## src/rtl/seg_blink_scan_if.sv

```systemverilog
`default_nettype none
// ============================================================================
// Module   : seg_blink_scan_if
// Brief    : Operand/cursor inputs and 7-segment pin outputs of seg_blink_scan.
// Revision : 1.0 - initial release
// ============================================================================
interface seg_blink_scan_if;
    logic [31:0] a_val;
    logic [31:0] b_val;
    logic        sel;
    logic [7:0]  blink;
    logic        blink_en;
    logic [7:0]  dp_mask;
    logic [7:0]  an;
    logic [6:0]  seg;
    logic        dp;

    // master: operand-entry side driving the display; slave: the display driver
    modport master (
        output a_val, b_val, sel, blink, blink_en, dp_mask,
        input  an, seg, dp
    );
    modport slave (
        input  a_val, b_val, sel, blink, blink_en, dp_mask,
        output an, seg, dp
    );
endinterface
`default_nettype wire

```

## src/rtl/seg_blink_scan.sv

```systemverilog
`default_nettype none
// ============================================================================
// Module   : seg_blink_scan
// Brief    : 8-digit common-anode 7-segment scanner with hex decode and
//            blinking of the cursor digit(s).
// Revision : 1.0 - initial release
// ============================================================================
module seg_blink_scan #(
    parameter int SCAN_DIV  = 100000,
    parameter int BLINK_DIV = 25000000
) (
    input  logic              clk,
    input  logic              rst,
    seg_blink_scan_if.slave   bus
);

    // A divide-by-1 still needs a one-bit counter that simply stays at zero
    localparam int SCAN_W  = (SCAN_DIV  > 1) ? $clog2(SCAN_DIV)  : 1;
    localparam int BLINK_W = (BLINK_DIV > 1) ? $clog2(BLINK_DIV) : 1;

    localparam logic [SCAN_W-1:0]  SCAN_LAST  = SCAN_W'(SCAN_DIV - 1);
    localparam logic [BLINK_W-1:0] BLINK_LAST = BLINK_W'(BLINK_DIV - 1);
    localparam logic [SCAN_W-1:0]  SCAN_ONE   = SCAN_W'(1);
    localparam logic [BLINK_W-1:0] BLINK_ONE  = BLINK_W'(1);

    localparam logic [7:0] AN_OFF  = 8'hFF;
    localparam logic [6:0] SEG_OFF = 7'h7F;

    logic [SCAN_W-1:0]  scan_cnt_q,  scan_cnt_d;
    logic [2:0]         idx_q,       idx_d;
    logic [BLINK_W-1:0] blink_cnt_q, blink_cnt_d;
    logic               phase_q,     phase_d;
    logic [7:0]         an_q,        an_d;
    logic [6:0]         seg_q,       seg_d;
    logic               dp_q,        dp_d;

    logic [3:0]         nib;
    logic               blank;

    // Active-low segment pattern, bit order {g,f,e,d,c,b,a}
    function automatic logic [6:0] hex7(input logic [3:0] v);
        logic [6:0] s;
        case (v)
            4'h0:    s = 7'b1000000;
            4'h1:    s = 7'b1111001;
            4'h2:    s = 7'b0100100;
            4'h3:    s = 7'b0110000;
            4'h4:    s = 7'b0011001;
            4'h5:    s = 7'b0010010;
            4'h6:    s = 7'b0000010;
            4'h7:    s = 7'b1111000;
            4'h8:    s = 7'b0000000;
            4'h9:    s = 7'b0010000;
            4'hA:    s = 7'b0001000;
            4'hB:    s = 7'b0000011;
            4'hC:    s = 7'b1000110;
            4'hD:    s = 7'b0100001;
            4'hE:    s = 7'b0000110;
            default: s = 7'b0001110;
        endcase
        return s;
    endfunction

    always_comb begin
        nib   = bus.sel ? bus.b_val[{idx_q, 2'b00} +: 4]
                        : bus.a_val[{idx_q, 2'b00} +: 4];
        blank = bus.blink_en & phase_q & bus.blink[idx_q];

        scan_cnt_d = scan_cnt_q + SCAN_ONE;
        idx_d      = idx_q;
        if (scan_cnt_q == SCAN_LAST) begin
            scan_cnt_d = '0;
            idx_d      = idx_q + 3'd1;
        end

        // Blink timebase free-runs so the cursor phase is stable across enables
        blink_cnt_d = blink_cnt_q + BLINK_ONE;
        phase_d     = phase_q;
        if (blink_cnt_q == BLINK_LAST) begin
            blink_cnt_d = '0;
            phase_d     = ~phase_q;
        end

        if (blank) begin
            an_d  = AN_OFF;
            seg_d = SEG_OFF;
            dp_d  = 1'b1;
        end else begin
            an_d  = ~(8'h01 << idx_q);
            seg_d = hex7(nib);
            dp_d  = ~bus.dp_mask[idx_q];
        end
    end

    always_ff @(posedge clk) begin
        if (rst) begin
            scan_cnt_q  <= '0;
            idx_q       <= '0;
            blink_cnt_q <= '0;
            phase_q     <= 1'b0;
            an_q        <= AN_OFF;
            seg_q       <= SEG_OFF;
            dp_q        <= 1'b1;
        end else begin
            scan_cnt_q  <= scan_cnt_d;
            idx_q       <= idx_d;
            blink_cnt_q <= blink_cnt_d;
            phase_q     <= phase_d;
            an_q        <= an_d;
            seg_q       <= seg_d;
            dp_q        <= dp_d;
        end
    end

    assign bus.an  = an_q;
    assign bus.seg = seg_q;
    assign bus.dp  = dp_q;

endmodule
`default_nettype wire

```

## src/flat_wrapper.sv

```systemverilog
// flat-port wrapper written by rule: the top's interface ports become plain ports
module seg_blink_scan_flat 
#(
    parameter int SCAN_DIV  = 100000,
    parameter int BLINK_DIV = 25000000
)
  (clk, rst, bus_a_val, bus_b_val, bus_sel, bus_blink, bus_blink_en, bus_dp_mask, bus_an, bus_seg, bus_dp);
  seg_blink_scan_if bus_i ();
  input  logic clk;
  input  logic rst;
  input wire logic [$bits(bus_i.a_val)-1:0] bus_a_val;
  input wire logic [$bits(bus_i.b_val)-1:0] bus_b_val;
  input wire logic [$bits(bus_i.sel)-1:0] bus_sel;
  input wire logic [$bits(bus_i.blink)-1:0] bus_blink;
  input wire logic [$bits(bus_i.blink_en)-1:0] bus_blink_en;
  input wire logic [$bits(bus_i.dp_mask)-1:0] bus_dp_mask;
  output wire logic [$bits(bus_i.an)-1:0] bus_an;
  output wire logic [$bits(bus_i.seg)-1:0] bus_seg;
  output wire logic [$bits(bus_i.dp)-1:0] bus_dp;
  assign bus_i.a_val = bus_a_val;
  assign bus_i.b_val = bus_b_val;
  assign bus_i.sel = bus_sel;
  assign bus_i.blink = bus_blink;
  assign bus_i.blink_en = bus_blink_en;
  assign bus_i.dp_mask = bus_dp_mask;
  assign bus_an = bus_i.an;
  assign bus_seg = bus_i.seg;
  assign bus_dp = bus_i.dp;
  seg_blink_scan #(.SCAN_DIV(SCAN_DIV), .BLINK_DIV(BLINK_DIV)) u_core (.clk(clk), .rst(rst), .bus(bus_i));
endmodule
```

## config.mk

```make
export PLATFORM = asap7
export DESIGN_NAME = seg_blink_scan_flat
export DESIGN_NICKNAME = d
export VERILOG_FILES = /design/src/rtl/seg_blink_scan_if.sv /design/src/rtl/seg_blink_scan.sv /design/src/flat_wrapper.sv
export SDC_FILE = /design/constraint.sdc
export NUM_CORES = 1
export LEC_CHECK = 0
export BUFFER_PORTS_ARGS = -buffer_cell BUFx2_ASAP7_75t_R
export CORE_UTILIZATION = 52
export CORNER = WC
export CTS_BUF_LIST = BUFx8_ASAP7_75t_R BUFx16f_ASAP7_75t_R
export DETAILED_ROUTE_END_ITERATION = 16
export GPL_TIMING_DRIVEN = 0
export PLACE_DENSITY = 0.81
export SLEW_MARGIN = 40
export SYNTH_ARGS = -nofsm -noshare
export SYNTH_HDL_FRONTEND = slang
export SYNTH_SLANG_ARGS = --single-unit
```

## constraint.sdc

```tcl
# times in ps, capacitances in fF
create_clock -name clk -period 1610 [get_ports clk]
set_input_delay 241.5 -clock clk [delete_from_list [all_inputs] [get_ports clk]]
set_output_delay 241.5 -clock clk [all_outputs]
set_load 2 [all_outputs]
```

# Word level (Yosys, flattened, before mapping)

Memory sizes are Yosys's and may differ from the RTL's. A register that Yosys moved wholly into a read port is not among the register bits.
Index checks and enable logic that the tools add are counted.

Add/sub/neg operators: 3
Multipliers: 0
Div/mod/pow operators: 0
$lt $le $gt $ge: 1
Eq/ne operators: 2
Shifts and indexed selects: 3
Multiplexer cells: 5
Bitwise gates (word level): 5
Reduce and logical (&&, ||, !) cells: 3

Operators with widths:

| operator              | count |
|---|---|
| $shiftx 32x6->4       | 2 |
| $add 25x1->25 const B | 1 |
| $eq 25x25->1 const B  | 1 |
| $add 17x1->17 const B | 1 |
| $eq 17x17->1 const B  | 1 |
| $not 8->8             | 1 |
| $shl 1x3->8 const A   | 1 |
| $bmux 1 s3            | 2 |
| $reduce_or 2->1       | 3 |
| $lt 3x4->1 const B    | 1 |
| $mux 4                | 1 |
| $add 3x1->3 const B   | 1 |
| $and 1x1->1           | 2 |
| $mux 1                | 2 |
| $not 1->1             | 2 |

Flip-flop bits (word level): 55
Latch bits: 0
RAM bits: 0
ROM bits: 112
Bits of input ports: 84
Memories kept: 1

Memory list:

| name            | words | width | read ports | clocked after memory_dff | wr ports | RTL line             | text |
|---|---|---|---|---|---|---|---|
| (no name shown) | 16    | 7     | 1          | 1                        | 0        | seg_blink_scan.sv:43 | `case (v)` |

# Longest topological paths before layout

Gate-level depths: netlist (run 1).

Depth after elaboration: 4
Mapped depth: 10
Mapped depth without buffers: 7

# Worst setup path before layout (run 1)

No wires, ideal clock.

Path kind: input to register
Start: input bus_sel
End: register u_core.seg_q[1], in the netlist u_core.bus.seg[1]
Library setup time: 10.4 ps
Arrival time: 630.6 ps
Required time: 1,599.6 ps
Path slack: 969.0 ps
Stages: 9
Buffers on the path: 2
Cells stage by stage: BUFx2 > INVx1 > AND2x2 > AO221x1 > AO32x1 > BUFx2 > NOR2x1 > XNOR2x2 > AO221x1

Longest elaborated chain between the ends: 1

RTL lines:

| what            | RTL line             | text |
|---|---|---|
| start, declared | flat_wrapper.sv:13   | `input wire logic [$bits(bus_i.sel)-1:0] bus_sel;` |
| $mux 4          | seg_blink_scan.sv:65 | `nib = bus.sel ? bus.b_val[{idx_q, 2'b00} +: 4]` |
| end, declared   | seg_blink_scan.sv:34 | `logic [6:0] seg_q, seg_d;` |

Every way passes these cells.
A chain may end at the register's enable or synchronous reset.

# Worst setup path in the final report (run 1)

Same ends and word-level chain as after synthesis.

==> results.json, run 1 <==
{
  "status": "finished, final reports clean",
  "cts_tree": "done",
  "grt_max_degree": 13,
  "cts_buffers": 9,
  "synth_area_leader_cell": "DFFHQNx1",
  "drc": 0,
  "finalWeightedCongestion": 0.6157,
  "dieArea_um2": 140.4,
  "tns_ps": 0,
  "final_nets": 599,
  "ir_worst_vdd_v": 0.0007994,
  "setup-violations-final": 0,
  "crit_path_max_incr_delay_ps": 62,
  "cts_max_path_buffers": 2,
  "cts_setup_buffers": 0,
  "crit_arrival_ps": 679,
  "row_count": 36,
  "pin_count": 100,
  "routed_wl_mm": 1.051,
  "tightest_slew_ps": 121.3,
  "slew_headroom_pct": 62.11,
  "fin_crit_sh_pct": 38.07,
  "clock_skew_ps": 4.570,
  "power_density_mw_per_mm2": 1393,
  "clk-insertion-delay-late_ps": 75,
  "vias": 4083,
  "critical_path.max_fanout": 10,
  "hold_viol": 0,
  "netlist_instances": 406,
  "die_y_um": 11.85,
  "area_growth_pct": 24.19,
  "crit_slowest_cell": "XNOR2x2",
  "rsz0062_at_grt": "no",
  "ys_seq_area_share_pct": 35.84,
  "ys_ff_latch": 62,
  "drtIter0Drc": 109,
  "end_kind": "register",
  "drive_gt1_share_pct": 41.92,
  "cts-htree-levels": 3,
  "ys_warn_count": 1,
  "synth_nets": 490,
  "cts_resized": 0,
  "postCtsHoldBufs": 0,
  "power_w": 0.00008728,
  "core_um2": 95.00,
  "via_per_inst": 6.897,
  "ant_nets": 0,
  "holdCritPathClass": "register to register",
  "postLayoutSetupSlackWorst_ps": 997.2,
  "synth_cell_type_count": 33,
  "syn_area_um2": 50.45,
  "synth.area.top_cells": "DFFHQNx1, AND3x1, AO21x1, AND2x2, NAND2x1",
  "dr.pass1.iters": 4,
  "grt.overflow.total": 0,
  "cp.required_ps": 1677,
  "max_freq_ghz": 1.632,
  "start_util_pct": 53.10,
  "clock_sinks": 62,
  "track_usage_pct": 9.492,
  "reg2reg_setup_slack_ps": 1001,
  "grt_pass1_vias": 4082,
  "p_leak_nw": 764.7,
  "place_ws_ps": 927.0,
  "hpwlAfterDp_um": 836.1,
  "crit_type": "primary input to register",
  "grt_pass1_wl_mm": 1.743,
  "clk_pin_slew_ps": 24,
  "routedWlPerCell_um": 1.775,
  "cp-start-kind": "primary input",
  "syn_avg_cell_area_um2": 0.1243,
  "die_w_um": 11.85,
  "numPortBuffers": 98,
  "netlist.area_leader.share_pct": 35.84,
  "whs_ps": 99.15,
  "path_cells": "BUFx2, INVx1, AND2x2, AO221x1, AO32x1, BUFx2, NOR2x1, XNOR2x2, AO221x1",
  "antenna_cells": 0,
  "cap_violations": 0,
  "clk_root_buffer_cell": "BUFx8",
  "period_needed_ps": 612.9,
  "slew_viol_final": 0
}
[through the flow]
| step | cells | instance area, µm² | util (%) |
|---|---|---|---|
| floorplan | 406 | 50.45 | - |
| global placement | 576 | 59.69 | 62.83 |
| detailed placement | 576 | 59.69 | 62.83 |
| CTS | 592 | 62.65 | 65.95 |
| global route | 592 | 62.65 | 65.95 |
| finish | 592 | 62.65 | 65.95 |
[per-layer routing]
layer  routed length (µm)  track usage (%)  part of all wire, %
M2                    396            20.99                   38
M3                    462            18.25                   44
M5                     91            4.157                  8.7
M4                    100            3.257                  9.5
M7                      0                0                    0
M6                      0                0                    0
[worst max-delay path, delay by kind of cell]
kind	cells	cell delay [ps]
compound gates	3	139
buf+inv	3	143
xor+xnor	1	62
simple gates	2	90
[layout by cell type (no fill, tap or decap), types with 3 or more instances in the layout]
| cell | instances |
|---|---|
| AOI221x1 | 4 |
| OAI21x1 | 9 |
| AND2x2 | 36 |
| OR3x1 | 23 |
| NAND2x1 | 35 |
| AND3x1 | 44 |
| OA211x2 | 7 |
| OR5x1 | 6 |
| BUFx2 | 120 |
| DFFHQNx1 | 62 |
| BUFx8 | 10 |
| NOR2x1 | 7 |
| INVx1 | 34 |
| XNOR2x2 | 3 |
| OR2x2 | 18 |
| AND4x1 | 9 |
| XOR2x2 | 9 |
| AO221x1 | 14 |
| AO21x1 | 37 |
| OR4x1 | 9 |
[cell families (layout without fill, tap and decap cells)]
| family | Yosys count | in the layout | share of synthesized area (%) |
|---|---|---|---|
| buffers and inverters | 57 | 171 | 6.301 |
| AO/OA/AOI/OAI | 84 | 84 | 19.74 |
| flip-flops | 62 | 62 | 35.84 |
| adder cells (fa/ha/maj) | 1 | 1 | 0.2601 |
| AND/OR/NAND/NOR | 190 | 190 | 34.05 |
| XOR/XNOR | 12 | 12 | 3.815 |
[registers in the layout, summed over array words and instances, names as in the netlist]
name                count
u_core.bus.dp           1
u_core.phase_q          1
u_core.bus.an           8
u_core.bus.seg          7
u_core.idx_q            3
u_core.scan_cnt_q      17
u_core.blink_cnt_q     25
[area by class of cell]
class,count,area [µm²]
timing repair buffer,98,7.144
multi-input combinational,287,29.19
tap,72,2.100
buffer,23,1.691
sequential,62,18.08
fill,504,32.35
clock inverter,4,0.5686
inverter,34,1.487
clock buffer,12,2.391
[synth_stat cells]
| library cell | number |
|---|---|
| AND3x1 | 44 |
| AO221x1 | 14 |
| OA22x2 | 2 |
| INVx1 | 34 |
| AO32x1 | 1 |
| OAI22x1 | 2 |
| OA211x2 | 7 |
| NAND2x1 | 35 |
| XOR2x2 | 9 |
| AND2x2 | 36 |
| BUFx2 | 22 |
| AO31x2 | 1 |
| AOI221x1 | 4 |
| OR2x2 | 18 |
| BUFx3 | 1 |
| AO21x1 | 37 |
| XNOR2x2 | 3 |
| NOR3x1 | 1 |
| OAI21x1 | 9 |
| NOR2x1 | 7 |
| AND5x1 | 1 |
| OR5x1 | 6 |
| AND3x2 | 1 |
| DFFHQNx1 | 62 |
| AOI22x1 | 1 |
| AO22x1 | 1 |
| AOI211x1 | 2 |
| OR3x1 | 23 |
| OA21x2 | 2 |
| OR4x1 | 9 |
| MAJx2 | 1 |
| AND4x1 | 9 |
| AO211x2 | 1 |
[power breakdown]
group	internal (W)	total [W]	switching [W]
combinational	0.00000597	0.0000107	0.00000418
clock	0.0000241	0.0000391	0.0000150
sequential	0.0000368	0.0000375	0.000000484
total	0.0000669	0.0000873	0.0000196
[worst paths after layout]
path                                           from                                end  depth (start not counted)
setup / recovery                            bus_sel       u_core.bus.seg[1]$_SDFF_PP1_                          9
hold / removal    u_core.blink_cnt_q[18]$_SDFF_PP0_  u_core.blink_cnt_q[18]$_SDFF_PP0_                          2
setup reg to reg   u_core.blink_cnt_q[0]$_SDFF_PP0_  u_core.blink_cnt_q[23]$_SDFF_PP0_                          8
hold reg to reg   u_core.blink_cnt_q[18]$_SDFF_PP0_  u_core.blink_cnt_q[18]$_SDFF_PP0_                          2
Note: power is estimated with default switching activity, not from simulation.
==> run 2, diff against run 1 <==
--- a/config.mk
+++ b/config.mk
@@ -5,13 +5,14 @@
 export SDC_FILE = /design/constraint.sdc
 export NUM_CORES = 1
 export LEC_CHECK = 0
+export ABC_AREA = 1
 export BUFFER_PORTS_ARGS = -buffer_cell BUFx2_ASAP7_75t_R
 export CORE_UTILIZATION = 52
 export CORNER = WC
 export CTS_BUF_LIST = BUFx8_ASAP7_75t_R BUFx16f_ASAP7_75t_R
 export DETAILED_ROUTE_END_ITERATION = 16
 export GPL_TIMING_DRIVEN = 0
-export PLACE_DENSITY = 0.81
+export PLACE_DENSITY = 0.79
 export SLEW_MARGIN = 40
 export SYNTH_ARGS = -nofsm -noshare
 export SYNTH_HDL_FRONTEND = slang
==> constraint.sdc (replaced) <==
# times in ps, capacitances in fF
create_clock -name clk -period 629 [get_ports clk]
set_input_delay 94.35 -clock clk [delete_from_list [all_inputs] [get_ports clk]]
set_output_delay 94.35 -clock clk [all_outputs]
set_load 2 [all_outputs]
==> run 2 against run 1 <==
Effect of this change: global-route usage up 0.052 points; combinational power rose to 3.0 times the previous value; clock power rose to 2.5 times the previous value; via count up 26%; die area up 26%; synthesized area up 31%; critical path depth up 2; critical path type is now register to register; largest cell class unchanged; largest power group unchanged.
==> results.json, run 2 <==
{
  "status": "finished, final reports clean",
  "clk_root_buffer_cell": "BUFx8",
  "synthTopCellsByCount": "NAND2x1, INVx1, DFFHQNx1, AOI21x1, OAI21x1",
  "cp.required_ps": 684,
  "largest_reg_flops": 25,
  "cts_resized": 0,
  "drive_gt1_share_pct": 27.18,
  "synth.area.top_cells": "DFFHQNx1, NAND2x1, AOI21x1, OAI21x1, NOR2x1",
  "rsz0062_at_grt": "no",
  "slew_headroom_pct": 59.14,
  "regMostFlops": "u_core.blink_cnt_q",
  "grt_max_degree": 14,
  "ys_warn_count": 1,
  "cts_buffers": 9,
  "ys_ff_latch": 62,
  "yosysMostFrequentCell": "NAND2x1",
  "period_needed_ps": 496.8,
  "numPortBuffers": 98,
  "synth-compound-area-share_pct": 25.20,
  "netlist_instances": 574,
  "final_nets": 767,
  "row_count": 41,
  "drtIter0Drc": 89,
  "clock_skew_ps": 5.007,
  "tns_ps": 0,
  "die_w_um": 13.29,
  "n_fill_cell": 650,
  "hold_viol": 0,
  "synth-adder-area-share_pct": 0,
  "clk_pin_slew_ps": 23,
  "synth_area_leader_cell": "DFFHQNx1",
  "cts_max_path_buffers": 2,
  "synth-async-reset-ratio_pct": 0,
  "pin_count": 100,
  "tightest_slew_ps": 130.7,
  "wl_m2_um": 518,
  "critical_path.max_fanout": 10,
  "start_util_pct": 53.27,
  "grt.overflow.total": 0,
  "crit_type": "register to register",
  "postCtsHoldBufs": 0,
  "dr.pass1.iters": 4,
  "grt_pass1_vias": 5000,
  "routed_wl_mm": 1.368,
  "finalWeightedCongestion": 0.5630,
  "via_per_inst": 6.695,
  "synth_ff_type": "DFFHQNx1",
  "cts_setup_buffers": 0,
  "synth_simple_gate_area_share_pct": 35.42,
  "antenna_cells": 0,
  "ant_nets": 0,
  "cts-htree-levels": 3,
  "max_freq_ghz": 2.013,
  "setup-violations-final": 0,
  "syn_area_um2": 66.24,
  "area_growth_pct": 18.86,
  "cp-start-kind": "register",
  "end_kind": "register",
  "grt_pass1_wl_mm": 2.238,
  "crit_arrival_ps": 552,
  "dieArea_um2": 176.5,
  "drc": 0,
  "wl_m4_um": 114,
  "power_density_mw_per_mm2": 2876,
  "synth_cell_type_count": 34,
  "routedWlPerCell_um": 1.777,
  "utilization_pct": 63.32,
  "core_um2": 124.3,
  "ys_seq_area_share_pct": 27.29,
  "whs_ps": 47.03,
  "synthXorXnorAreaFrac_pct": 1.937,
  "p_leak_nw": 929.9,
  "clk-insertion-delay-late_ps": 77,
  "ir_worst_vdd_v": 0.002311,
  "synth_comb_area_leader": "simple AND/OR/NAND/NOR gates",
  "wl_m3_um": 650,
  "synth_nets": 658,
  "slew_viol_final": 0,
  "final_cell_mix": "NAND2x1, BUFx2, INVx1, DFFHQNx1, AOI21x1",
  "hpwlAfterDp_mm": 1.100,
  "clock_sinks": 62,
  "netlist.area_leader.share_pct": 27.29,
  "fin_crit_sh_pct": 78.98,
  "holdCritPathClass": "primary input to register",
  "track_usage_pct": 9.545,
  "cts_tree": "done",
  "die_y_um": 13.29,
  "vias": 5155,
  "cap_violations": 0,
  "syn_avg_cell_area_um2": 0.1154
}
run 2: cell types whose count changed in the layout (fill, tap and decap cells not counted), moves of 15 or more:
cell / previous run / this run
BUFx2: 120 / 105
NOR2x1: 7 / 46
AO21x1: 37 / 15
OR2x2: 18 / 3
AOI21x1: 0 / 55
NAND2x1: 35 / 105
OAI21x1: 9 / 50
AND2x2: 36 / 12
INVx1: 34 / 76
run 2: final cells by class:
class,count,area [µm²],area share [%]
Tap cell,82,2.391,3.037
Sequential cell,62,18.08,22.96
Buffer,24,2.756,3.500
Clock buffer,11,2.216,2.815
Multi-Input combinational cell,403,41.44,52.63
Inverter,85,3.966,5.037
Timing Repair Buffer,98,7.144,9.074
Clock inverter,5,0.7436,0.9444
run 2: kinds of logic (layout without fill, tap and decap cells):
group                     count (synthesis)  in the layout
and+or+nand+nor                         250            250
AOI/OAI and AO/OA                       145            145
buffers and inverters                   109            223
DFF                                      62             62
xor gates and xnor gates                  8              8
run 2: path summary, 6_finish.rpt:
check,startpoint,to,slack (ps),depth (start not counted)
setup / recovery,u_core.idx_q[1]$_SDFFE_PP0P_,u_core.bus.seg[6]$_SDFF_PP1_,132,11
hold / removal,rst,u_core.phase_q$_SDFFE_PP0P_,47,2
setup reg to reg,u_core.idx_q[1]$_SDFFE_PP0P_,u_core.bus.seg[6]$_SDFF_PP1_,132,11
hold reg to reg,u_core.scan_cnt_q[13]$_SDFF_PP0_,u_core.scan_cnt_q[13]$_SDFF_PP0_,88,1
run 2: layer usage:
metal,up-vias,global-route usage (%)
M1,2091,-
M7,-,0
M2,2718,21.71
M4,78,2.529
M5,2,4.128
M6,2,0
M3,264,18.54
run 2: stage by stage:
stage | setup WS (ps) | std cells | area [µm²] | total power [W]
4_1_cts | 136.1 | 770 | 78.73 | 0.0002272
2_1_floorplan | 177.6 | 574 | 66.24 | 0.0001178
3_5_place_dp | 133.9 | 754 | 75.77 | 0.0001298
5_1_grt | 113.6 | 770 | 78.73 | 0.0002319
6_report | 132.2 | 770 | 78.73 | 0.0002264
3_3_place_gp | 141.8 | 754 | 75.77 | 0.0001293
run 2: worst max-delay path, stage by stage (launching register included):
cell and delay [ps]:
DFFHQNx1 91, BUFx12f 40, INVx4 16, BUFx2 71, OAI21x1 36, AOI21x1 24, OAI21x1 20, NAND2x1 54
NAND2x1 39, AOI21x1 40, NAND2x1 23, NAND2x1 19
run 2: power by group:
| part | switching (W) | internal, W |
|---|---|---|
| sequential | 0.000000917 | 0.0000940 |
| clock | 0.0000405 | 0.0000590 |
| combinational | 0.0000169 | 0.0000141 |
